`config.mk`:
```
export PLATFORM = ihp-sg13g2
export DESIGN_NAME = dff_write_arbiter
export DESIGN_NICKNAME = d
export VERILOG_FILES = /design/src/rtl/dff_write_arbiter.sv
export SDC_FILE = /design/constraint.sdc
export NUM_CORES = 1
export LEC_CHECK = 0
export BUFFER_PORTS_ARGS = -buffer_cell sg13g2_buf_2
export CORE_MARGIN = 24
export CORE_UTILIZATION = 46
export CTS_CLUSTER_DIAMETER = 50
export DETAILED_ROUTE_END_ITERATION = 7
export PLACE_DENSITY = 0.78
export SLEW_MARGIN = 20
export SYNTH_ARGS = -nofsm -noshare
export SYNTH_HDL_FRONTEND = slang
export SYNTH_SLANG_ARGS = --single-unit
```
`constraint.sdc`:
```
create_clock -name clk -period 0.9 [get_ports clk]
set_input_delay 0.045 -clock clk [delete_from_list [all_inputs] [get_ports clk]]
set_output_delay 0.045 -clock clk [all_outputs]
set_load 0.005 [all_outputs]
```
`src/rtl/dff_write_arbiter.sv`:
```
// Round-robin write arbiter that owns a shared WIDTH-bit storage register.
// Each write is sequenced IDLE -> GRANT -> COMMIT, one requester at a time.
module dff_write_arbiter #(
    parameter int NREQ  = 4,
    parameter int WIDTH = 8
) (
    input  logic                  clk,
    input  logic                  rst_n,
    input  logic [NREQ-1:0]       req,
    input  logic [NREQ*WIDTH-1:0] d_in,
    output logic [NREQ-1:0]       gnt,
    output logic                  wr_en,
    output logic [WIDTH-1:0]      wr_data,
    output logic [WIDTH-1:0]      q,
    output logic                  busy
);

    localparam int PW = (NREQ > 1) ? $clog2(NREQ) : 1;

    typedef enum logic [1:0] {
        IDLE,
        GRANT,
        COMMIT
    } state_t;

    state_t          state;
    logic [PW-1:0]   ptr;
    logic [PW-1:0]   win;
    logic [PW-1:0]   pick;
    logic [NREQ-1:0] pick_oh;
    logic            found;
    logic [WIDTH-1:0] win_data;

    // First set request bit at or after ptr, wrapping modulo NREQ.
    always_comb begin
        logic [PW-1:0] cidx;
        found   = 1'b0;
        pick    = '0;
        pick_oh = '0;
        cidx    = '0;
        for (int unsigned k = 0; k < NREQ; k++) begin
            cidx = PW'((32'(ptr) + k) % 32'(NREQ));
            if (!found && req[cidx]) begin
                found         = 1'b1;
                pick          = cidx;
                pick_oh[cidx] = 1'b1;
            end
        end
    end

    always_comb begin
        win_data = '0;
        for (int unsigned i = 0; i < NREQ; i++) begin
            if (win == PW'(i)) begin
                win_data = d_in[i*WIDTH +: WIDTH];
            end
        end
    end

    always_ff @(posedge clk or negedge rst_n) begin
        if (!rst_n) begin
            state   <= IDLE;
            gnt     <= '0;
            wr_en   <= 1'b0;
            wr_data <= '0;
            q       <= '0;
            ptr     <= '0;
            win     <= '0;
        end else begin
            case (state)
                IDLE: begin
                    gnt   <= '0;
                    wr_en <= 1'b0;
                    if (found) begin
                        gnt   <= pick_oh;
                        win   <= pick;
                        state <= GRANT;
                    end
                end
                GRANT: begin
                    gnt <= '0;
                    // A withdrawn request aborts without touching ptr.
                    if (req[win]) begin
                        wr_data <= win_data;
                        wr_en   <= 1'b1;
                        state   <= COMMIT;
                    end else begin
                        state <= IDLE;
                    end
                end
                COMMIT: begin
                    q     <= wr_data;
                    wr_en <= 1'b0;
                    ptr   <= (win == PW'(NREQ - 1)) ? '0 : win + 1'b1;
                    state <= IDLE;
                end
                default: begin
                    gnt   <= '0;
                    wr_en <= 1'b0;
                    state <= IDLE;
                end
            endcase
        end
    end

    assign busy = (state != IDLE);

endmodule

```
==> results of run 1 <==
flip-flops by register name, summed over array words and instances (netlist names):
register and flops:
q 8, wr_data 8, gnt 4, ptr 2, state 2, win 2, wr_en 1
Yosys cell counts (all sizes together) (2+ instances only):
master | count | area, µm²
nand2 | 9 | 68.9
or2 | 6 | 56.2
mux4 | 9 | 343
nand3 | 2 | 18.1
mux2 | 17 | 308
nand4 | 2 | 21.8
nor2b | 4 | 36.3
nor2 | 3 | 21.8
a21o | 2 | 25.4
buf | 9 | 142
a21oi | 10 | 90.7
a221oi | 2 | 29.0
nand2b | 4 | 36.3
dfrbpq | 27 | 1320
inv | 7 | 39.9
o21ai | 8 | 72.6
kinds of logic (layout without fill, tap and decap cells):
family          after synthesis  count (layout)
xor+xnor                      1               1
simple gates                 33              33
compound gates               23              23
mux                          26              26
buf+inv                      16              96
flops                        27              27
worst max-delay path, cell delays in order (launching register included):
cell      delay (ns)
dfrbpq_2        0.21
mux4_1          0.25
nand2_2         0.05
buf_8           0.09
mux2_1          0.16
stage by stage:
stage / total power [mW] / TNS, ns / worst slack (ns) / hold WS [ns] / instance area [µm²]
final: 5.33 / 0 / 0.0309 / 0.0646 / 3400
after global routing: 5.64 / -0.00511 / -0.00511 / 0.0627 / 3400
after CTS: 5.33 / 0 / 0.000176 / 0.0580 / 3370
after detailed placement: 4.85 / -0.191 / -0.0618 / 0.270 / 3290
after global placement: 4.78 / -0.0535 / -0.0152 / 0.268 / 3290
after floorplan: 4.13 / 0 / 0.0308 / 0.142 / 2700
what timing repair did:
action	4_1_cts	5_1_grt
endpoints found under the setup margin	4	14
cloned	0	0
gates resized for setup	1	5
setup buffers	1	2
layout make-up:
class | instances | area [µm²] | share of cell area
inverter | 7 | 39.9 | 0.0117
clock inverter | 1 | 5.44 | 0.00160
clock buffer | 5 | 72.6 | 0.0214
timing repair buffer | 83 | 753 | 0.222
sequential | 27 | 1330 | 0.390
multi-input combinational | 83 | 1200 | 0.353
routing by layer:
layer,up-vias,GRT usage,wire length (µm)
Metal1,645,-,-
Metal2,554,0.160,3960
Metal3,22,0.0652,2000
Metal4,0,0,100
Metal5,-,0,0
power by group through the flow:
stage	logic, mW	registers (mW)	clock network, mW
after global routing	2.36	2.76	0.517
final	2.16	2.71	0.459
after floorplan	1.47	2.66	0
after CTS	2.16	2.70	0.469
after global placement	2.08	2.70	0
after detailed placement	2.14	2.72	0
worst min path at each step:
stage,start,to,cells past startpoint
final,req[1],gnt[1],3
after global routing,req[1],gnt[1],3
after detailed placement,req[1],gnt[1],3
after global placement,req[1],gnt[1],3
after CTS,req[1],gnt[1],3
after floorplan,rst_n,gnt[0],0
==> results.ini, run 1 <==
[synth]
syn_avg_cell_area_um2=21.4
ys_ff_latch=27
yosys.cell_types.count=26
synth_nets=164
synth-xor-area-share=0.00537
synth-main-ff-cell=dfrbpq_1
seq_area_frac_synth=0.490
synthesis.instances=126
synth_area_um2=2700
synth_warnings=1
synthMuxAreaShare=0.241
synth_compound_area_frac=0.0846
synth_comb_area_leader=multiplexers
synthSimpleGateAreaFrac=0.112

[power_and_ir_drop]
power_frac_comb=0.406
clockPowerShare=0.086
ir_drop_v=0.0103
intPower_mw=3.99
switching_share=0.251
p_seq_frac=0.508
switchingPower_mw=1.34
cellLeakagePower_nw=150
power_density_nw_per_um2=1570

[placed_design]
post-place-cells=197
hpwl_mm=5.07
gp_congestion=0.537
portBuffers=59

[global_routing]
gr-total-overflow=0
grt_usage=0.0535
grt_pass1_wl_mm=9.02
grt_pass1_vias=1262
antenna_found_initial=0
grt_max_degree=9

[layout]
drive_gt1_frac=0.383
antenna_cells=0
nets=245
final_cell_mix=buf_2, dfrbpq_1, mux2_1
final_cell_count_no_fill=206
final_common_cell=buf_2
areaGrowthSynthToFinish_pct=25.8
fin_util=0.620
nFillCells=288

[clocking]
cts_buffer_depth=2
root_buffer=buf_4
cts_inserted_buffers=5
cts_tree=built
clock_latency_ns=0.20
cts.htree.levels=2
clkSlewWorstSetupHoldPaths_ns=0.05
clock_sinks=27
hold_buffers=0

[detailed_routing]
detail_route.wl_per_cell_um=29.4
postRouteAntennaNets=0
drcViolationCount=0
first_pass_iters=4
drt-initial-drc-count=62
vias=1221
routed_wl_mm=6.06
viasPerCell=5.93

[die]
ioPinCount=60
die_h_um=125
n_tap_cell=0
rows=19
die_w_um=125
dieArea_um2=15500
core-area_um2=5480
initial_utilization=0.493

[timing]
fin_skew_ns=0.00525
period_share=0.966
slew_violations=0
drv_fanout=0
worst_slew_pin_slew_ns=0.242
rsz0062_at_grt=yes
finalCriticalPeriod_ns=0.869
setup_violations=0
hold_viol_final=0
slew_headroom=0.904
max_freq_mhz=1150

[worst_setup_path]
worst_setup_path_start_kind=flop
r2r-end=wr_data[0]
crit_start=win[0]
reg2reg_from=win[0]
cp_data_arrival_time_ns=0.95
r2r_cells=4
r2r_slack_ns=0.03
crit_type=reg2reg
critical_path.endpoint=wr_data[0]
required_ns=0.98
end_kind=flop
cp_max_fo=8

[run]
cap_violations=0

[min_path]
holdCritPathClass=in2reg

[outcome]
status=finished clean

Power figures use the tool's default switching activity.
==> run 2, diff against run 1 <==
--- a/config.mk
+++ b/config.mk
@@ -7,10 +7,10 @@
 export LEC_CHECK = 0
 export BUFFER_PORTS_ARGS = -buffer_cell sg13g2_buf_2
 export CORE_MARGIN = 24
-export CORE_UTILIZATION = 46
+export CORE_UTILIZATION = 54
 export CTS_CLUSTER_DIAMETER = 50
 export DETAILED_ROUTE_END_ITERATION = 7
-export PLACE_DENSITY = 0.78
+export PLACE_DENSITY = 0.86
 export SLEW_MARGIN = 20
 export SYNTH_ARGS = -nofsm -noshare
 export SYNTH_HDL_FRONTEND = slang
==> constraint.sdc (replaced) <==
create_clock -name clk -period 1.1 [get_ports clk]
set_input_delay 0.055 -clock clk [delete_from_list [all_inputs] [get_ports clk]]
set_output_delay 0.055 -clock clk [all_outputs]
set_load 0.005 [all_outputs]
==> run 2 against run 1 <==
  * Setup slack better by 0.059 ns
  * Clock skew grew 0.0029 ns
  * Sequential power shrank 19%
  * Register-to-register slack improved by 0.06 ns
  * Count of clock-buffer cells in the layout did not move
==> results.ini, run 2 (synthesis gave the netlist of run 1 again) <==
[outcome]
status=finished clean

[clocking]
cts_inserted_buffers=5  ; unchanged
clock_latency_ns=0.20  ; about the same
cts_buffer_depth=2  ; unchanged
cts.htree.levels=2  ; unchanged
root_buffer=buf_4
clock_sinks=27  ; unchanged
hold_buffers=0  ; unchanged
cts_resized=0  ; -1
cts_setup_buffers=0  ; -1
cts_tree=built
clkSlewWorstSetupHoldPaths_ns=0.05  ; about the same

[timing]
finalCriticalPeriod_ns=1.01  ; +0.141 ns
max_freq_mhz=990  ; -14%
slew_violations=0  ; unchanged
worst_slew_pin_slew_ns=0.218  ; -0.0239 ns
slew_headroom=0.913  ; +0.00954
hold_viol_final=0  ; unchanged
rsz0062_at_grt=no
period_share=0.918  ; -0.0478
finalSetupTns_ns=0  ; unchanged
fin_skew_ns=0.00811  ; +0.00286 ns
setup_violations=0  ; unchanged
drv_fanout=0  ; unchanged
whs_ns=0.0814  ; +0.0168 ns

[detailed_routing]
postRouteAntennaNets=0  ; unchanged
viasPerCell=6.20  ; +4.7%
dr_wl_metal3_mm=2.02  ; +1.1%
wl_metal2_mm=3.86  ; -2.5%
drt-initial-drc-count=125  ; +100%
detail_route.wl_per_cell_um=30.2  ; +2.8%
metal4_length_um=196  ; +96%
vias=1247  ; +2.1%
first_pass_iters=5  ; +1
routed_wl_mm=6.07  ; +0.28%
drcViolationCount=0  ; unchanged

[global_routing]
antenna_found_initial=0  ; unchanged
grt_usage=0.0629  ; +0.00936
grt_pass1_wl_mm=9.39  ; +4.1%
grt_max_degree=9  ; unchanged
grt_pass1_vias=1245  ; -1.3%
gr-total-overflow=0  ; unchanged

[die]
ioPinCount=60  ; unchanged
dieArea_um2=14100  ; -9.3%
initial_utilization=0.563  ; +0.0699
core-area_um2=4800  ; -12%
rows=18  ; -1
n_tap_cell=0  ; unchanged
die_h_um=119  ; -4.7%
die_w_um=119  ; -4.7%

[min_path]
holdCritPathClass=in2async

[worst_setup_path]
r2r_slack_ns=0.09  ; +0.06 ns
end_kind=flop
reg2reg_from=win[0]
required_ns=1.18  ; +0.20 ns
worst_setup_path_start_kind=flop
crit_type=reg2reg
cp_max_fo=6  ; -2
r2r_cells=4  ; unchanged
r2r-end=wr_data[4]
cp_data_arrival_time_ns=1.09  ; +0.14 ns

[layout]
antenna_cells=0  ; unchanged
nets=240  ; -2.0%
final_cell_mix=buf_2, dfrbpq_1, mux2_1
reg_top3=q: 8 flops, wr_data: 8 flops, gnt: 4 flops
final_common_cell=buf_2
areaGrowthSynthToFinish_pct=23.6
drive_gt1_frac=0.358  ; -0.0253
nFillCells=211  ; -27%

[power_and_ir_drop]
switchingPower_mw=1.10  ; -18%
power_frac_comb=0.402  ; -0.004
power_density_nw_per_um2=1290  ; -18%
intPower_mw=3.20  ; -20%
power_mw=4.30  ; -19%
p_seq_frac=0.512  ; +0.004
clockPowerShare=0.086  ; about the same
ir_drop_v=0.00514  ; -50%
cellLeakagePower_nw=118  ; -22%
switching_share=0.256  ; +0.00477

[placed_design]
portBuffers=59  ; unchanged
hpwl_mm=5.19  ; +2.3%
gp_congestion=0.509  ; -5.2%

[run]
cap_violations=0  ; unchanged

==> run 2: layout make-up <==
class	instances	area (µm²)	share of cell area
clock buffer	5	72.6	0.0217
clock inverter	1	5.44	0.00163
inverter	7	39.9	0.0120
multi-input combinational	83	1200	0.359
sequential	27	1320	0.396
timing repair buffer	78	700	0.210
==> run 2: stage by stage <==
step	utilization	setup WS [ns]	std cells	instance area, µm²
final	0.695	0.0903	201	3340
after global routing	0.695	0.0465	201	3340
after CTS	0.695	0.0882	201	3340
after detailed placement	0.679	0.0985	195	3260
after global placement	0.679	0.141	195	3260
after floorplan	-	0.231	126	2700
==> run 2: worst max-delay path: stages (launching register included) <==
cell and delay (ns):
dfrbpq_1 0.21, buf_2 0.16, buf_4 0.17, mux4_1 0.25, mux2_1 0.12
==> run 2: power by group through the flow <==
stage	Clock, mW	Combinational, mW	Sequential (mW)
after CTS	0.376	1.75	2.21
after global routing	0.413	1.87	2.26
final	0.369	1.73	2.20
after floorplan	0	1.20	2.18
after global placement	0	1.68	2.19
after detailed placement	0	1.74	2.23
==> run 2: how the worst max path moves through the flow <==
stage,start,endpoint,slack [ns],cells after the start
2_1_floorplan,win[0],wr_data[0],0.23,4
3_3_place_gp,win[0],wr_data[0],0.14,4
3_5_place_dp,win[0],wr_data[4],0.1,4
4_1_cts,win[0],wr_data[4],0.09,4
5_1_grt,win[0],wr_data[4],0.05,4
6_report,win[0],wr_data[4],0.09,4
==> run 2: layer usage <==
metal,global-route usage,share of wire,vias to the layer above
Metal4,0,0.032,0
Metal5,0,0,-
Metal3,0.0727,0.33,47
Metal2,0.194,0.64,561
Metal1,-,-,639
==> run 3, diff against run 2 <==
--- a/config.mk
+++ b/config.mk
@@ -5,12 +5,12 @@
 export SDC_FILE = /design/constraint.sdc
 export NUM_CORES = 1
 export LEC_CHECK = 0
-export BUFFER_PORTS_ARGS = -buffer_cell sg13g2_buf_2
 export CORE_MARGIN = 24
-export CORE_UTILIZATION = 54
+export CORE_UTILIZATION = 56
 export CTS_CLUSTER_DIAMETER = 50
 export DETAILED_ROUTE_END_ITERATION = 7
-export PLACE_DENSITY = 0.86
+export DONT_BUFFER_PORTS = 1
+export PLACE_DENSITY = 0.74
 export SLEW_MARGIN = 20
 export SYNTH_ARGS = -nofsm -noshare
 export SYNTH_HDL_FRONTEND = slang
==> run 3 against run 2 <==
  * Worst hold slack got worse by 0.051 ns
  * Cell count decreased by 30%
  * Register-to-register slack is essentially flat
  * Combinational power is 23% lower
  * Sequential share of layout area up 8.0 points
  * Sequential cell count is the same
  * Clock skew hardly changed
  * Via count is 20% lower
  * Sequential power rose by 2%
  * Largest cell class unchanged
==> results.ini, run 3 (synthesis gave the netlist of run 1 again) <==
[timing]
fin_ws_ns=0.0988  ; +0.00849 ns
whs_ns=0.0307  ; -0.0506 ns
finalSetupTns_ns=0  ; unchanged
worst_slew_pin_slew_ns=0.234  ; +0.0157 ns
period_share=0.910  ; -0.00772
slew_violations=0  ; unchanged
fin_skew_ns=0.00800  ; -0.000107 ns
rsz0062_at_grt=no
hold_viol_final=0  ; unchanged
setup_violations=0  ; unchanged
slew_headroom=0.907  ; -0.00625
max_freq_mhz=999  ; +0.85%
drv_fanout=0  ; unchanged
finalCriticalPeriod_ns=1.00  ; -0.00849 ns

[worst_setup_path]
cp_data_arrival_time_ns=1.06  ; -0.03 ns
required_ns=1.16  ; -0.02 ns
cp_max_fo=8  ; +2
worst_setup_path_start_kind=input port
crit_type=in2async
end_kind=async pin

[layout]
reg_top3=q: 8 flops, wr_data: 8 flops, gnt: 4 flops
fin_util=0.626  ; -0.0696
final_common_cell=dfrbpq_1
areaGrowthSynthToFinish_pct=2.89
final_cell_mix=dfrbpq_1, mux2_1, buf_1
final_cell_count_no_fill=140  ; -30%
antenna_cells=0  ; unchanged
nets=179  ; -25%
fin_area_um2=2780  ; -17%
drive_gt1_frac=0.0786  ; -0.280

[global_routing]
grt_pass1_vias=1051  ; -16%
grt_pass1_wl_mm=7.93  ; -15%
antenna_found_initial=0  ; unchanged
gr-total-overflow=0  ; unchanged
grt_usage=0.0541  ; -0.00881
grt_max_degree=28  ; +19

[die]
die_w_um=117  ; -1.1%
die_h_um=117  ; -1.1%
n_tap_cell=0  ; unchanged
dieArea_um2=13800  ; -2.1%
initial_utilization=0.608  ; +0.0455
ioPinCount=60  ; unchanged
rows=17  ; -1
core-area_um2=4440  ; -7.5%

[power_and_ir_drop]
power_density_nw_per_um2=1390  ; +8.1%
power_mw=3.87  ; -10%
ir_drop_v=0.00673  ; +31%
cellLeakagePower_nw=119  ; +1.5%

[placed_design]
place_area_um2=2650  ; -19%
portBuffers=0  ; -100%
post-place-cells=127  ; -35%
hpwl_mm=4.22  ; -19%
dpl_worst_slack_ns=0.123  ; +0.0241 ns
gp_congestion=0.536  ; +5.3%

[detailed_routing]
drcViolationCount=0  ; unchanged
metal4_length_um=36  ; -82%
viasPerCell=7.14  ; +15%
wl_metal2_mm=3.12  ; -19%
first_pass_iters=4  ; -1
drt-initial-drc-count=102  ; -18%
vias=1000  ; -20%
postRouteAntennaNets=0  ; unchanged
detail_route.wl_per_cell_um=39.3  ; +30%
dr_wl_metal3_mm=2.34  ; +16%
routed_wl_mm=5.50  ; -9.5%

[clocking]
cts_setup_buffers=0  ; unchanged
cts_buffer_depth=2  ; unchanged
clkSlewWorstSetupHoldPaths_ns=0.07  ; +0.02 ns
clock_sinks=27  ; unchanged
root_buffer=buf_2
cts_inserted_buffers=5  ; unchanged
cts_tree=built
cts.htree.levels=2  ; unchanged
clock_latency_ns=0.21  ; about the same

[outcome]
status=finished clean

[min_path]
holdCritPathClass=in2reg

[run]
cap_violations=0  ; unchanged

## run 3: changes by cell type in the layout (fill, tap and decap cells not counted), sizes merged
cell and delta:
buf -64, dlygate4sd3 +3
## run 3: routing by layer
metal   up-vias  global-route usage  share of wire
Metal4        0                   0         0.0065
Metal3        8              0.0797           0.43
Metal5        -                   0              0
Metal1      510                   -              -
Metal2      482               0.144           0.57
## run 3: repair_timing
item / 4_1_cts / 5_1_grt
endpoints found under the setup margin: 0 / 8
resized for setup: 0 / 1
hold buffers: 3 / 0
endpoints found under the hold margin: 30 / 0
## run 3: area by class of cell
cell class | count | area (µm²)
multi-input cells | 83 | 1200
repair buffers | 17 | 169
flip-flops and latches | 27 | 1320
clock buffers | 5 | 45.4
inverters | 7 | 39.9
fillers | 221 | 1660
clock inverters | 1 | 5.44
## run 3: report_power, final
part,internal (mW),switching [mW],total (mW)
clock,0.0944,0.194,0.289
sequential,1.98,0.268,2.25
combinational,0.816,0.521,1.34
## run 3: final timing paths
check	startpoint	to	slack (ns)	cells after the start
setup / recovery	rst_n	q[4]	0.1	4
hold reg to reg	gnt[2]	gnt[2]	0.33	2
hold / removal	req[2]	gnt[2]	0.03	3
setup reg to reg	win[0]	wr_data[7]	0.1	4
max in group clk	win[0]	wr_data[7]	0.10	4
min in group asynchronous	rst_n	wr_data[1]	0.53	2
## run 3: worst max-delay path: stages
cell           delay, ns
dlygate4sd3_1       0.35
buf_1               0.18
buf_1               0.26
buf_2               0.21
